--- src/rtl/instr_fetch_unit_if.sv ---
// Fetch-stage bus: control/redirect and imem write inputs, plus the IF/ID outputs.
// The master modport is the pipeline side; the fetch unit takes the slave modport.
interface instr_fetch_unit_if #(
    parameter int INSTR_WIDTH = 8,
    parameter int ADDR_WIDTH  = 8
);
    localparam int R = (INSTR_WIDTH - 2) / 2;

    logic                   stall;
    logic                   redirect_valid;
    logic [ADDR_WIDTH-1:0]  redirect_pc;
    logic                   imem_we;
    logic [ADDR_WIDTH-1:0]  imem_waddr;
    logic [INSTR_WIDTH-1:0] imem_wdata;

    logic [ADDR_WIDTH-1:0]  PC;
    logic                   instr_valid;
    logic [ADDR_WIDTH-1:0]  instr_pc;
    logic [INSTR_WIDTH-1:0] Instruction_Code;
    logic [1:0]             Opcode;
    logic [R-1:0]           Rd;
    logic [R-1:0]           Rs;
    logic [INSTR_WIDTH-3:0] Partial_Address;

    modport master (
        output stall, redirect_valid, redirect_pc, imem_we, imem_waddr, imem_wdata,
        input  PC, instr_valid, instr_pc, Instruction_Code, Opcode, Rd, Rs, Partial_Address
    );

    modport slave (
        input  stall, redirect_valid, redirect_pc, imem_we, imem_waddr, imem_wdata,
        output PC, instr_valid, instr_pc, Instruction_Code, Opcode, Rd, Rs, Partial_Address
    );
endinterface

--- src/rtl/instr_fetch_unit.sv ---
// Instruction fetch stage: PC, writable instruction memory with combinational read,
// jump pre-decode for zero-bubble jumps, and the IF/ID register with stall/redirect.
module instr_fetch_unit #(
    parameter int                    INSTR_WIDTH = 8,
    parameter int                    ADDR_WIDTH  = 8,
    parameter int                    DEPTH       = 8,
    parameter logic [ADDR_WIDTH-1:0] RESET_PC    = '0
) (
    input  logic                clk,
    input  logic                reset,
    instr_fetch_unit_if.slave   bus
);
    localparam int P     = INSTR_WIDTH - 2;
    localparam int R     = P / 2;
    localparam int IDX_W = (DEPTH > 1) ? $clog2(DEPTH) : 1;
    localparam logic [ADDR_WIDTH:0] DEPTH_W = (ADDR_WIDTH + 1)'(DEPTH);

    logic [INSTR_WIDTH-1:0] mem [DEPTH];

    logic [ADDR_WIDTH-1:0]  pc_reg;
    logic [ADDR_WIDTH-1:0]  pc_next;
    logic                   valid_reg;
    logic [ADDR_WIDTH-1:0]  instr_pc_reg;
    logic [INSTR_WIDTH-1:0] instr_reg;

    logic [INSTR_WIDTH-1:0] fetch_word;
    logic [ADDR_WIDTH-1:0]  jump_target;
    logic                   is_jump;
    logic                   pc_in_range;
    logic                   waddr_in_range;
    logic [IDX_W-1:0]       pc_idx;
    logic [IDX_W-1:0]       waddr_idx;

    assign pc_in_range    = {1'b0, pc_reg} < DEPTH_W;
    assign waddr_in_range = {1'b0, bus.imem_waddr} < DEPTH_W;
    assign pc_idx         = pc_reg[IDX_W-1:0];
    assign waddr_idx      = bus.imem_waddr[IDX_W-1:0];

    // Memory survives reset; out-of-range writes are dropped rather than aliased.
    always_ff @(posedge clk) begin
        if (bus.imem_we && waddr_in_range) begin
            mem[waddr_idx] <= bus.imem_wdata;
        end
    end

    // Unimplemented addresses fetch all-zero, which decodes as a NOP (mov R0,R0).
    assign fetch_word = pc_in_range ? mem[pc_idx] : '0;
    assign is_jump    = (fetch_word[INSTR_WIDTH-1:INSTR_WIDTH-2] == 2'b11);

    generate
        if (ADDR_WIDTH <= P) begin : g_jump_narrow
            assign jump_target = fetch_word[ADDR_WIDTH-1:0];
        end else begin : g_jump_wide
            // Jumps stay within the current PC-aligned page of 2^P words.
            assign jump_target = {pc_reg[ADDR_WIDTH-1:P], fetch_word[P-1:0]};
        end
    endgenerate

    always_comb begin
        pc_next = pc_reg + ADDR_WIDTH'(1);
        if (bus.redirect_valid) begin
            pc_next = bus.redirect_pc;
        end else if (bus.stall) begin
            pc_next = pc_reg;
        end else if (is_jump) begin
            pc_next = jump_target;
        end
    end

    always_ff @(posedge clk or posedge reset) begin
        if (reset) begin
            pc_reg       <= RESET_PC;
            valid_reg    <= 1'b0;
            instr_pc_reg <= '0;
            instr_reg    <= '0;
        end else begin
            pc_reg <= pc_next;
            if (bus.redirect_valid) begin
                valid_reg    <= 1'b0;
                instr_pc_reg <= '0;
                instr_reg    <= '0;
            end else if (!bus.stall) begin
                valid_reg    <= 1'b1;
                instr_pc_reg <= pc_reg;
                instr_reg    <= fetch_word;
            end
        end
    end

    assign bus.PC               = pc_reg;
    assign bus.instr_valid      = valid_reg;
    assign bus.instr_pc         = instr_pc_reg;
    assign bus.Instruction_Code = instr_reg;
    assign bus.Opcode           = instr_reg[INSTR_WIDTH-1:INSTR_WIDTH-2];
    assign bus.Rd               = instr_reg[2*R-1:R];
    assign bus.Rs               = instr_reg[R-1:0];
    assign bus.Partial_Address  = instr_reg[INSTR_WIDTH-3:0];
endmodule

--- src/flat_wrapper.sv ---
// flat-port wrapper written by rule: the top's interface ports become plain ports
module instr_fetch_unit_flat 
#(
    parameter int                    INSTR_WIDTH = 8,
    parameter int                    ADDR_WIDTH  = 8,
    parameter int                    DEPTH       = 8,
    parameter logic [ADDR_WIDTH-1:0] RESET_PC    = '0
)
  (clk, reset, bus_stall, bus_redirect_valid, bus_redirect_pc, bus_imem_we, bus_imem_waddr, bus_imem_wdata, bus_PC, bus_instr_valid, bus_instr_pc, bus_Instruction_Code, bus_Opcode, bus_Rd, bus_Rs, bus_Partial_Address);
  instr_fetch_unit_if #(.INSTR_WIDTH(INSTR_WIDTH), .ADDR_WIDTH(ADDR_WIDTH)) bus_i ();
  input  logic clk;
  input  logic reset;
  input wire logic [$bits(bus_i.stall)-1:0] bus_stall;
  input wire logic [$bits(bus_i.redirect_valid)-1:0] bus_redirect_valid;
  input wire logic [$bits(bus_i.redirect_pc)-1:0] bus_redirect_pc;
  input wire logic [$bits(bus_i.imem_we)-1:0] bus_imem_we;
  input wire logic [$bits(bus_i.imem_waddr)-1:0] bus_imem_waddr;
  input wire logic [$bits(bus_i.imem_wdata)-1:0] bus_imem_wdata;
  output wire logic [$bits(bus_i.PC)-1:0] bus_PC;
  output wire logic [$bits(bus_i.instr_valid)-1:0] bus_instr_valid;
  output wire logic [$bits(bus_i.instr_pc)-1:0] bus_instr_pc;
  output wire logic [$bits(bus_i.Instruction_Code)-1:0] bus_Instruction_Code;
  output wire logic [$bits(bus_i.Opcode)-1:0] bus_Opcode;
  output wire logic [$bits(bus_i.Rd)-1:0] bus_Rd;
  output wire logic [$bits(bus_i.Rs)-1:0] bus_Rs;
  output wire logic [$bits(bus_i.Partial_Address)-1:0] bus_Partial_Address;
  assign bus_i.stall = bus_stall;
  assign bus_i.redirect_valid = bus_redirect_valid;
  assign bus_i.redirect_pc = bus_redirect_pc;
  assign bus_i.imem_we = bus_imem_we;
  assign bus_i.imem_waddr = bus_imem_waddr;
  assign bus_i.imem_wdata = bus_imem_wdata;
  assign bus_PC = bus_i.PC;
  assign bus_instr_valid = bus_i.instr_valid;
  assign bus_instr_pc = bus_i.instr_pc;
  assign bus_Instruction_Code = bus_i.Instruction_Code;
  assign bus_Opcode = bus_i.Opcode;
  assign bus_Rd = bus_i.Rd;
  assign bus_Rs = bus_i.Rs;
  assign bus_Partial_Address = bus_i.Partial_Address;
  instr_fetch_unit #(.INSTR_WIDTH(INSTR_WIDTH), .ADDR_WIDTH(ADDR_WIDTH), .DEPTH(DEPTH), .RESET_PC(RESET_PC)) u_core (.clk(clk), .reset(reset), .bus(bus_i));
endmodule
--- config.mk ---
export PLATFORM = ihp-sg13g2
export DESIGN_NAME = instr_fetch_unit_flat
export DESIGN_NICKNAME = d
export VERILOG_FILES = /design/src/rtl/instr_fetch_unit_if.sv /design/src/rtl/instr_fetch_unit.sv /design/src/flat_wrapper.sv
export SDC_FILE = /design/constraint.sdc
export NUM_CORES = 1
export LEC_CHECK = 0
export BUFFER_PORTS_ARGS = -buffer_cell sg13g2_buf_1
export CORE_ASPECT_RATIO = 1.5
export CORE_MARGIN = 25
export CORE_UTILIZATION = 35
export CTS_CLUSTER_DIAMETER = 120
export DETAILED_ROUTE_END_ITERATION = 16
export GPL_TIMING_DRIVEN = 1
export PLACE_DENSITY = 0.52
export SLEW_MARGIN = 5
export SYNTH_ARGS = -nofsm -noshare
export SYNTH_HDL_FRONTEND = slang
export SYNTH_SLANG_ARGS = --single-unit
--- constraint.sdc ---
create_clock -name clk -period 1.6 [get_ports clk]
set_clock_uncertainty 0.1 [all_clocks]
set_input_delay 0.32 -clock clk [delete_from_list [all_inputs] [get_ports clk]]
set_output_delay 0.32 -clock clk [all_outputs]
set_load 0.01 [all_outputs]
Yosys cells after proc, flatten, opt, wreduce, memory -nomap -nowiden
Memories as Yosys holds them, arrays and structs flattened.
Index checks and enable logic that the tools add are counted.
{"block": "totals", "mem_count": 1, "ramBits": 64, "out_inout_bits": 39, "word_cells": 26, "in_bits": 29, "ff_bits": 25}
{"name": "u_core.mem", "depth": 8, "word_bits": 8, "rd": 1, "rd_clocked_by_memory_dff": 0, "write_ports": 1, "line": "instr_fetch_unit.sv:18", "rtl": "logic [INSTR_WIDTH-1:0] mem [DEPTH];"}
{"block": "op_classes", "n_eq_ne": 3, "n_lt_le_gt_ge": 2, "n_addsub": 1, "n_reduce_logical": 2, "muxes": 12}
{"operator": "$mux W8", "n": 8}
{"operator": "$lt A8 B4 Y1 const B", "n": 2}
{"operator": "$add A8 B1 Y8 const B", "n": 1}
{"operator": "$mux W1", "n": 4}
{"operator": "$eq A2 B2 Y1 const B", "n": 1}
{"operator": "$ne A2 B1 Y1 const B", "n": 1}
{"operator": "$ne A2 B2 Y1 const B", "n": 1}
{"operator": "$reduce_and A2 Y1", "n": 1}
{"operator": "$logic_and A1 B1 Y1", "n": 1}

Depth between registers and ports, before layout
Gate-level depths: netlist of the first run.
{"block": "depth", "ltp_word": 6, "ltp_mapped": 8, "mapped_depth_nobuf": 5}

Worst setup path before layout of the first run
No wires, ideal clock.
{"block": "synth_timing", "kind": "input-to-reg", "startpoint": "in bus_imem_waddr[5]", "endpoint": "mem u_core.mem[0][0]", "slack_ns": 0.270, "setup_time_ns": 0.122, "required_time_ns": 1.378, "t_arrival_ns": 1.108, "cell_stages": 5, "path_cell_list": "nor4_2 and2_2 nand2b_2 nor3_2 mux2_1"}
{"block": "synth_between", "elab_chain_len": 4}
{"item": "start: declaration", "line": "flat_wrapper.sv:17", "rtl": "input wire logic [$bits(bus_i.imem_waddr)-1:0] bus_imem_waddr;"}
{"item": "$lt A8 B4 Y1", "line": "instr_fetch_unit.sv:35", "rtl": "assign waddr_in_range = {1'b0, bus.imem_waddr} < DEPTH_W;"}
{"item": "$logic_and A1 B1 Y1", "line": "instr_fetch_unit.sv:41", "rtl": "if (bus.imem_we && waddr_in_range) begin"}
{"item": "$mux W1", "line": "instr_fetch_unit.sv:41"}
{"item": "$mux W1 (implied by the code)", "line": "instr_fetch_unit.sv:42", "rtl": "mem[waddr_idx] <= bus.imem_wdata;"}
{"item": "end: declaration", "line": "instr_fetch_unit.sv:18"}
No other way between the ends.

Worst setup path after layout of the first run
{"block": "layout_timing", "startpoint": "reg u_core.pc_reg[0], in the netlist u_core.bus.PC[0]", "endpoint": "reg u_core.pc_reg[7], in the netlist u_core.bus.PC[7]"}
{"block": "layout_between", "elab_chain_len": 5, "elab_cells_between_ends": 10}
{"item": "start: declaration", "line": "instr_fetch_unit.sv:20", "rtl": "logic [ADDR_WIDTH-1:0] pc_reg;"}
{"item": "start signal: assignment", "line": "instr_fetch_unit.sv:77", "rtl": "pc_reg <= pc_next;"}
{"item": "$lt A8 B4 Y1 / $mem_v2 Z8 W8 (equally long branches)"}
{"item": "$mux W8", "line": "instr_fetch_unit.sv:47", "rtl": "assign fetch_word = pc_in_range ? mem[pc_idx] : '0;"}
{"item": "$eq A2 B2 Y1", "line": "instr_fetch_unit.sv:48", "rtl": "assign is_jump = (fetch_word[INSTR_WIDTH-1:INSTR_WIDTH-2] == 2'b11);"}
{"item": "$ne A2 B2 Y1 (no line)"}
{"item": "$reduce_and A2 Y1 (no line)"}
Several ways; a longest one is shown, not always the timed one. The select of a mux whose other input is x is not followed.
A chain may end at the register's enable or synchronous reset.

==> results_dict.tcl, run 1 <==
set metrics [dict create \
    clock-sinks 89 \
    dp_hpwl_um 11600 \
    hp-class "in2reg" \
    critPathTopFamily "simple AND/OR/NAND/NOR gates" \
    dp_slack_ns 0.1412 \
    drt-total-wl_um 14830 \
    clock_path_buffers 2 \
    critPathMaxFanout 8 \
    syn_avg_cell_area_um2 23.47 \
    grt_max_degree 17 \
    start_util 0.3555 \
    cp_slowest_cell "dfrbpq_1" \
    hp-start "bus_redirect_pc[7]" \
    metal2_length_um 7881 \
    ant_nets 0 \
    synth_seq_area_share 0.5545 \
    cts_hold_buffers 0 \
    worst_r2r_startpoint "u_core.bus.PC[0]$_DFFE_PP0P_" \
    ir_worst_vdd_uv 9236 \
    drtIter0Drc 105 \
    hold_viol_final 0 \
    netSwitchingPower_mw 0.9386 \
    min_to "u_core.bus.PC[7]$_DFFE_PP0P_" \
    holdWs_ns 0.1029 \
    syn_to_final_growth_pct 20.74 \
    cts.clk_slew.worst_paths_ns 0.03 \
    synth_top_area_cell "dfrbpq_1" \
    comb_power_share 0.073 \
    cts_root_buf "buf_8" \
    netlist_top_cells_count "dfrbpq_1, mux2_1, buf_1" \
    grt_overflow 0 \
    grt_pass1_wl_um 22390 \
    critPathBufInv 2 \
    port_buffers 67 \
    r2r_slack_ns 0.20 \
    die_x_um 172.4 \
    power.leakage_nw 841.9 \
    run_status "complete, but fails checks" \
    fill_cells 1315 \
    slew_violations 0 \
    grt_pass1_vias 3104 \
    reg2reg_depth 7 \
    timing.final.crit_share 0.8741 \
    metal3_length_um 6817 \
    worst_hold_path.num_cells 3 \
    setup_violations 0 \
    nWellTaps 0 \
    cts_resized 0 \
    synth-main-ff-cell "dfrbpq_1" \
    cts_buffers 17 \
    regMostFlops "u_core.mem" \
    die_h_um 233.6 \
    first_pass_iters 4 \
    violations "fanout limit" \
    cpPeakStageDelay_ns 0.22 \
    internal_power_mw 4.898 \
    setup_tns_ns 0 \
    max_freq_mhz 715.0 \
    criticalPathCategory "reg2reg" \
    clkLatencyLatePin_ns 0.30 \
    core-area_um2 22120 \
    wl_per_cell_um 30.27 \
    finalWorstSetupSlack_ns 0.2014 \
    fin_crit_ns 1.399 \
    route.detailed.drc 0 \
    rows 48 \
    p_seq_frac 0.549 \
    arrival_ns 1.46 \
    relSlewSlack 0.8772 \
    fanout_violations 1 \
    netlist_instances 335 \
    place.gp.congestion 0.5659 \
    yosys-top-cells-area "dfrbpq_1, mux2_1, mux4_1" \
    worst_setup_path_end_kind "flip-flop" \
    largest_reg_flops 64 \
    yosysTopAreaCellShare 0.5545 \
    clock_power_share 0.378 \
    rr_endpoint "u_core.bus.PC[7]$_DFFE_PP0P_" \
    antennaDiodeCount 0 \
    start_kind "flip-flop" \
    nNetsFinal 514 \
    synthesis.area_um2 7864 \
    synth_most_common_cell "dfrbpq_1" \
    htree_num_levels 4 \
    postCtsSetupBuffers 0 \
    drive_gt1_frac 0.07959 \
    power_density_nw_per_um2 614.8 \
    switching_share 0.1608 \
    cts_tree "built" \
    antenna_found_initial 0 \
    yosysWarnings 1 \
    metal4_length_um 131 \
    fp.dieArea_um2 40270 \
    critical_path_required_ns 1.66 \
    vias 2801 \
    worst_pin_slew_ns 0.3079 \
    rsz0062_at_grt "false" \
    cap_violations 0 \
    grt_usage 0.05134 \
    pin_count 68 \
    via_per_inst 5.716 \
    path_cells "buf_8 -> buf_1 -> nand4_1 -> nor2_2 -> nand3_1 -> xor2_1 -> o21ai_1" \
    ys_ff_latch 89 \
    yosys.cell_types.count 37 \
]
==> placed cells by master (no fill, tap or decap), types with 11 or more instances in the layout <==
master and count:
tiehi 64, buf_1 91, buf_16 16, mux4_1 16, nand3_1 11, dfrbpq_1 89, nand2_1 19, inv_1 16
mux2_1 72
==> worst min-delay path, stage by stage <==
cell and delay, ns:
buf_1 0.05, nand2_1 0.04, o21ai_1 0.05
==> how the worst max path moves through the flow <==
stage / cells past startpoint / slack, ns / startpoint / end
after global routing: 7 / 0.08 / u_core.bus.PC[0]$_DFFE_PP0P_ / u_core.bus.PC[7]$_DFFE_PP0P_
after detailed placement: 6 / 0.14 / bus_imem_waddr[5] / u_core.mem[4][7]$_DFFE_PP_
after floorplan: 5 / 0.27 / bus_imem_waddr[5] / u_core.mem[0][0]$_DFFE_PP_
after global placement: 6 / 0.14 / bus_imem_waddr[5] / u_core.mem[4][5]$_DFFE_PP_
after CTS: 7 / 0.17 / u_core.bus.PC[0]$_DFFE_PP0P_ / u_core.bus.PC[7]$_DFFE_PP0P_
final: 7 / 0.20 / u_core.bus.PC[0]$_DFFE_PP0P_ / u_core.bus.PC[7]$_DFFE_PP0P_
==> routing by layer <==
metal / part of all wire / global-route usage / vias to the layer above
Metal1: - / - / 1515
Metal2: 0.53 / 0.1286 / 1265
Metal3: 0.46 / 0.08126 / 21
Metal4: 0.0088 / 0 / 0
Metal5: 0 / 0 / -
==> logic make-up (layout without fill, tap and decap cells) <==
logic type | after synthesis | in the layout | share of synthesized area
xor+xnor | 7 | 7 | 0.01292
buf+inv | 42 | 134 | 0.05630
compound gates | 29 | 29 | 0.03710
simple gates | 78 | 78 | 0.09207
mux | 89 | 89 | 0.2462
other cells | 1 | 64 | 0.0009230
flops | 89 | 89 | 0.5545
==> through the flow <==
stage          total power, mW  std cells  utilization  area, µm²
2_1_floorplan            3.555        398            -       8321
3_3_place_gp             3.655        466       0.3936       8707
3_5_place_dp             3.660        466       0.3936       8707
4_1_cts                  5.884        490       0.4292       9495
5_1_grt                  6.013        490       0.4292       9495
6_report                 5.838        490       0.4292       9495
==> area by class of cell <==
cell class                 instances  area (µm²)  area share
multi-input combinational        203        3054      0.3216
timing repair buffer             101       780.2     0.08217
clock inverter                     7       38.10    0.004013
clock buffer                      17       749.3     0.07892
inverter                           9       48.99    0.005160
sequential                        89        4360      0.4592
tie                               64       464.5     0.04892
==> power by group through the flow <==
stage	clock [mW]	combinational (mW)	sequential [mW]
after global placement	0	0.425	3.23
after global routing	2.34	0.463	3.21
after CTS	2.25	0.429	3.21
after floorplan	0	0.333	3.22
final	2.21	0.425	3.20
after detailed placement	0	0.427	3.23
(Power assumes the default switching activity.)
==> run 2, diff against run 1 <==
- CELL_PAD_IN_SITES_DETAIL_PLACEMENT: not set -> 0
- CELL_PAD_IN_SITES_GLOBAL_PLACEMENT: not set -> 1
- CTS_CLUSTER_DIAMETER: 120 -> 150
- PLACE_DENSITY: 0.52 -> 0.65
==> run 2 against run 1 <==
Against the previous run:
- the run still ends with fanout limit unresolved
- maximum frequency increased by 2.7%
- critical path type unchanged
- utilization increased by 0.15 points
- cell count up 0.61%
- largest power group unchanged
==> results_dict.tcl, run 2 (same netlist as run 1, synthesis figures left out) <==
set metrics [dict create \
    run_status "complete, but fails checks" \
    violations "fanout limit" \
    final_cell_mix "dfrbpq_1, buf_1, mux2_1" \
    min_to "u_core.bus.PC[7]$_DFFE_PP0P_" \
    critical_path_required_ns 1.67 \
    clock-sinks 89 \
    antenna_found_initial 0 \
    comb_power_share 0.073 \
    power_density_nw_per_um2 610.8 \
    regArea_um2 4360 \
    regMostFlops "u_core.mem" \
    p_seq_frac 0.551 \
    postCtsSetupBuffers 0 \
    via_per_inst 5.673 \
    largest_reg_flops 64 \
    place.gp.congestion 0.5394 \
    reg2reg_depth 7 \
    cts_buffers 17 \
    max_freq_mhz 734.3 \
    hp-start "bus_redirect_pc[7]" \
    setup_violations 0 \
    wl_per_cell_um 29.33 \
    cts_root_buf "buf_8" \
    rsz0062_at_grt "false" \
    internal_power_mw 4.903 \
    htree_num_levels 4 \
    cts_hold_buffers 0 \
    grt_max_degree 17 \
    first_pass_iters 4 \
    clock_power_share 0.376 \
    grt_pass1_wl_um 21850 \
    final_common_cell "dfrbpq_1" \
    rr_endpoint "u_core.bus.PC[7]$_DFFE_PP0P_" \
    pin_count 68 \
    grt_usage 0.04984 \
    die_h_um 233.6 \
    netSwitchingPower_mw 0.9157 \
    layout.cells.non_filler 493 \
    cap_violations 0 \
    die_x_um 172.4 \
    holdWs_ns 0.08962 \
    drt-total-wl_um 14460 \
    timing.final.crit_share 0.8511 \
    switching_share 0.1573 \
    slew_violations 0 \
    total_power_mw 5.820 \
    dp_slack_ns 0.1190 \
    ant_nets 0 \
    clock_path_buffers 2 \
    fill_cells 1310 \
    clkLatencyLatePin_ns 0.30 \
    multiInputGateArea_um2 3054 \
    power.leakage_nw 841.1 \
    drive_gt1_frac 0.09128 \
    ir_worst_vdd_uv 6647 \
    critPathMaxFanout 8 \
    fin_crit_ns 1.362 \
    fanout_violations 1 \
    start_util 0.3555 \
    criticalPathCategory "reg2reg" \
    arrival_ns 1.44 \
    cts_tree "built" \
    fp.dieArea_um2 40270 \
    hold_viol_final 0 \
    cts_resized 0 \
    worst_pin_slew_ns 0.3001 \
    port_buffers 67 \
    r2r_slack_ns 0.24 \
    relSlewSlack 0.8803 \
    worst_r2r_startpoint "u_core.bus.PC[0]$_DFFE_PP0P_" \
    core-area_um2 22120 \
    syn_to_final_growth_pct 21.16 \
    grt_pass1_vias 3064 \
    dp_hpwl_um 11590 \
    start_kind "flip-flop" \
    drtIter0Drc 107 \
    antennaDiodeCount 0 \
    worst_setup_path_end_kind "flip-flop" \
    nNetsFinal 517 \
    route.detailed.drc 0 \
    nWellTaps 0 \
    dp_cells 469 \
    grt_overflow 0 \
    rows 48 \
    hp-class "in2reg" \
    worst_hold_path.num_cells 3 \
    vias 2797 \
    setup_tns_ns 0 \
    cts.clk_slew.worst_paths_ns 0.03 \
    finalWorstSetupSlack_ns 0.2382 \
]
[run 2: cell types whose count changed in the layout (fill, tap and decap cells not counted)]
cell	previous run	this run
buf_1	91	88
buf_2	8	14
[run 2: final cells by class]
class / instances / share of cell area
timing repair buffer: 104 / 0.08532
multi-input combinational: 203 / 0.3205
clock inverter: 7 / 0.003999
tie: 64 / 0.04875
sequential: 89 / 0.4576
clock buffer: 17 / 0.07865
inverter: 9 / 0.005142
[run 2: layer usage]
layer | wire (µm) | part of all wire | GRT usage
Metal3 | 6641 | 0.46 | 0.08047
Metal4 | 26 | 0.0018 | 0
Metal5 | 0 | 0 | 0
Metal2 | 7793 | 0.54 | 0.1228
[run 2: power by group through the flow]
stage / Combinational, mW / Sequential (mW) / Clock, mW
2_1_floorplan: 0.333 / 3.22 / 0
3_3_place_gp: 0.427 / 3.23 / 0
3_5_place_dp: 0.429 / 3.24 / 0
4_1_cts: 0.430 / 3.21 / 2.23
5_1_grt: 0.464 / 3.22 / 2.31
6_report: 0.425 / 3.21 / 2.19
[run 2: worst max path at each step]
stage	slack, ns	startpoint	cells past startpoint	end
finish	0.24	u_core.bus.PC[0]$_DFFE_PP0P_	7	u_core.bus.PC[7]$_DFFE_PP0P_
CTS	0.21	u_core.bus.PC[0]$_DFFE_PP0P_	7	u_core.bus.PC[7]$_DFFE_PP0P_
floorplan	0.27	bus_imem_waddr[5]	5	u_core.mem[0][0]$_DFFE_PP_
global placement	0.13	bus_imem_waddr[5]	7	u_core.mem[2][3]$_DFFE_PP_
global route	0.14	u_core.bus.PC[0]$_DFFE_PP0P_	6	u_core.bus.PC[3]$_DFFE_PP0P_
detailed placement	0.12	bus_imem_waddr[5]	7	u_core.mem[2][2]$_DFFE_PP_
[run 2: stage by stage]
| step | utilization | area, µm² |
|---|---|---|
| floorplan | - | 8321 |
| global placement | 0.3951 | 8740 |
| detailed placement | 0.3951 | 8740 |
| CTS | 0.4307 | 9527 |
| global route | 0.4307 | 9527 |
| finish | 0.4307 | 9527 |
[run 2: worst max-delay path: stages, from the launching register on]
cell and delay [ns]:
dfrbpq_1 0.21, buf_8 0.11, buf_2 0.18, nand4_1 0.20, nor2_2 0.12, nand3_1 0.11, xor2_1 0.12, o21ai_1 0.08
==> run 3, diff against run 2 <==
- CORE_UTILIZATION: 35 -> 40
- PLACE_DENSITY: 0.65 -> not set
- PLACE_DENSITY_LB_ADDON: not set -> 0.1
==> run 3 against run 2 <==
Against the previous run:
- the run still ends with fanout limit unresolved
- register-to-register slack lost 0.04 ns
- worst hold slack is essentially flat
- worst setup slack lost 0.041 ns
- clock power is essentially flat
- flip-flop and latch count is the same
- sequential power is essentially flat
- utilization grew 6.0 points
- global-route usage grew 0.69 points
- sequential share of layout area grew 0.18 points
- non-clock buffer count shrank 1
- critical endpoint is now u_core.bus.PC[1]$_DFFE_PP0P_
- largest power group unchanged
==> results_dict.tcl, run 3 (same netlist as run 1, synthesis figures left out) <==
set metrics [dict create \
    run_status "complete, but fails checks" \
    violations "fanout limit" \
    route.detailed.drc 0 \
    grt_usage 0.05670 \
    postCtsSetupBuffers 0 \
    nNetsFinal 516 \
    dp_cells 468 \
    slew_violations 0 \
    worst_r2r_startpoint "u_core.bus.PC[0]$_DFFE_PP0P_" \
    layout.cells.non_filler 492 \
    place.gp.congestion 0.5757 \
    setup_violations 0 \
    crit_start "u_core.bus.PC[0]$_DFFE_PP0P_" \
    hold_viol_final 0 \
    arrival_ns 1.47 \
    die_x_um 164.5 \
    drtIter0Drc 104 \
    dp_slack_ns 0.07901 \
    grt_overflow 0 \
    rows 45 \
    antennaDiodeCount 0 \
    clkLatencyLatePin_ns 0.29 \
    dp_hpwl_um 11780 \
    relSlewSlack 0.8673 \
    critical_path_required_ns 1.66 \
    ant_nets 0 \
    cts_buffers 17 \
    regArea_um2 4360 \
    drt-total-wl_um 14710 \
    cp_slowest_cell "dfrbpq_1" \
    clock-sinks 89 \
    fin_crit_ns 1.402 \
    port_buffers 67 \
    multiInputGateArea_um2 3054 \
    critPathMaxFanout 8 \
    worst_setup_path_end_kind "flip-flop" \
    fp.dieArea_um2 36470 \
    cts_resized 0 \
    path_cells "buf_8 -> mux4_1 -> nand3_1 -> a21o_2 -> mux2_1 -> o21ai_1" \
    core-area_um2 19350 \
    setup_tns_ns 0 \
    rsz0062_at_grt "false" \
    regMostFlops "u_core.mem" \
    drive_gt1_frac 0.07317 \
    start_util 0.4064 \
    holdWs_ns 0.08982 \
    cts_hold_buffers 0 \
    antenna_found_initial 0 \
    cts_tree "built" \
    cpPeakStageDelay_ns 0.22 \
    total_power_mw 5.822 \
    via_per_inst 5.744 \
    start_kind "flip-flop" \
    grt_max_degree 17 \
    ir_worst_vdd_uv 10160 \
    timing.final.crit_share 0.8765 \
    vias 2826 \
    clock_path_buffers 2 \
    max_freq_mhz 713.1 \
    cap_violations 0 \
    fill_cells 1085 \
    power.leakage_nw 672.9 \
    htree_num_levels 4 \
    fanout_violations 1 \
    worst_pin_slew_ns 0.3327 \
    final_cell_mix "buf_1, dfrbpq_1, mux2_1" \
    syn_to_final_growth_pct 20.67 \
    wl_per_cell_um 29.89 \
    criticalPathCategory "reg2reg" \
    hp-start "bus_redirect_pc[6]" \
    grt_pass1_wl_um 22230 \
    final_common_cell "buf_1" \
    cts_root_buf "buf_8" \
    power_density_nw_per_um2 613.5 \
    largest_reg_flops 64 \
    cts.clk_slew.worst_paths_ns 0.03 \
    grt_pass1_vias 3047 \
    finalWorstSetupSlack_ns 0.1977 \
    die_h_um 221.7 \
    hp-class "in2reg" \
    first_pass_iters 4 \
    pin_count 68 \
    nWellTaps 0 \
]
[run 3: cell types whose count changed in the layout (fill, tap and decap cells not counted), sizes merged]
cell  previous run  this run
buf            121       120
[run 3: final timing paths]
kind	to	slack, ns	cells after the start
worst min register to register	u_core.bus.instr_pc[1]$_DFFE_PP0P_	0.19	2
worst max register to register	u_core.bus.PC[1]$_DFFE_PP0P_	0.20	6
min in group asynchronous	u_core.bus.instr_pc[6]$_DFFE_PP0P_	0.29	2
worst min-delay path	u_core.bus.PC[6]$_DFFE_PP0P_	0.09	3
max in group asynchronous	u_core.bus.instr_pc[3]$_DFFE_PP0P_	0.82	3
worst max-delay path	u_core.bus.PC[1]$_DFFE_PP0P_	0.20	6
[run 3: per-layer routing]
metal / up-vias / wire [µm] / track usage / part of all wire
Metal4: 0 / 115 / 0 / 0.0078
Metal3: 24 / 6337 / 0.08496 / 0.43
Metal2: 1288 / 8255 / 0.1485 / 0.56
Metal5: - / 0 / 0 / 0
Metal1: 1514 / - / - / -
[run 3: final cells by class]
| cell class | instances | share of cell area |
|---|---|---|
| Inverter | 9 | 0.005163 |
| Timing Repair Buffer | 103 | 0.08164 |
| Tie cell | 64 | 0.04895 |
| Sequential cell | 89 | 0.4595 |
| Clock buffer | 17 | 0.07897 |
| Clock inverter | 7 | 0.004015 |
| Multi-Input combinational cell | 203 | 0.3218 |
[run 3: critical path, delay by kind of cell (launching register included)]
family / cells / cell delay (ns)
buffers and inverters: 1 / 0.12
AND/OR/NAND/NOR: 1 / 0.17
flip-flops: 1 / 0.22
AO/OA/AOI/OAI: 2 / 0.30
multiplexers: 2 / 0.36
[run 3: power by group]
group	total (mW)	internal, mW	switching (mW)
Combinational	0.423	0.233	0.190
Sequential	3.21	3.15	0.0508
Clock	2.19	1.51	0.685
Total	5.82	4.89	0.926
[run 3: through the flow]
step	cell area [µm²]	util
after floorplan	8321	-
after global placement	8702	0.4497
after detailed placement	8702	0.4497
after CTS	9489	0.4904
after global routing	9489	0.4904
final	9489	0.4904
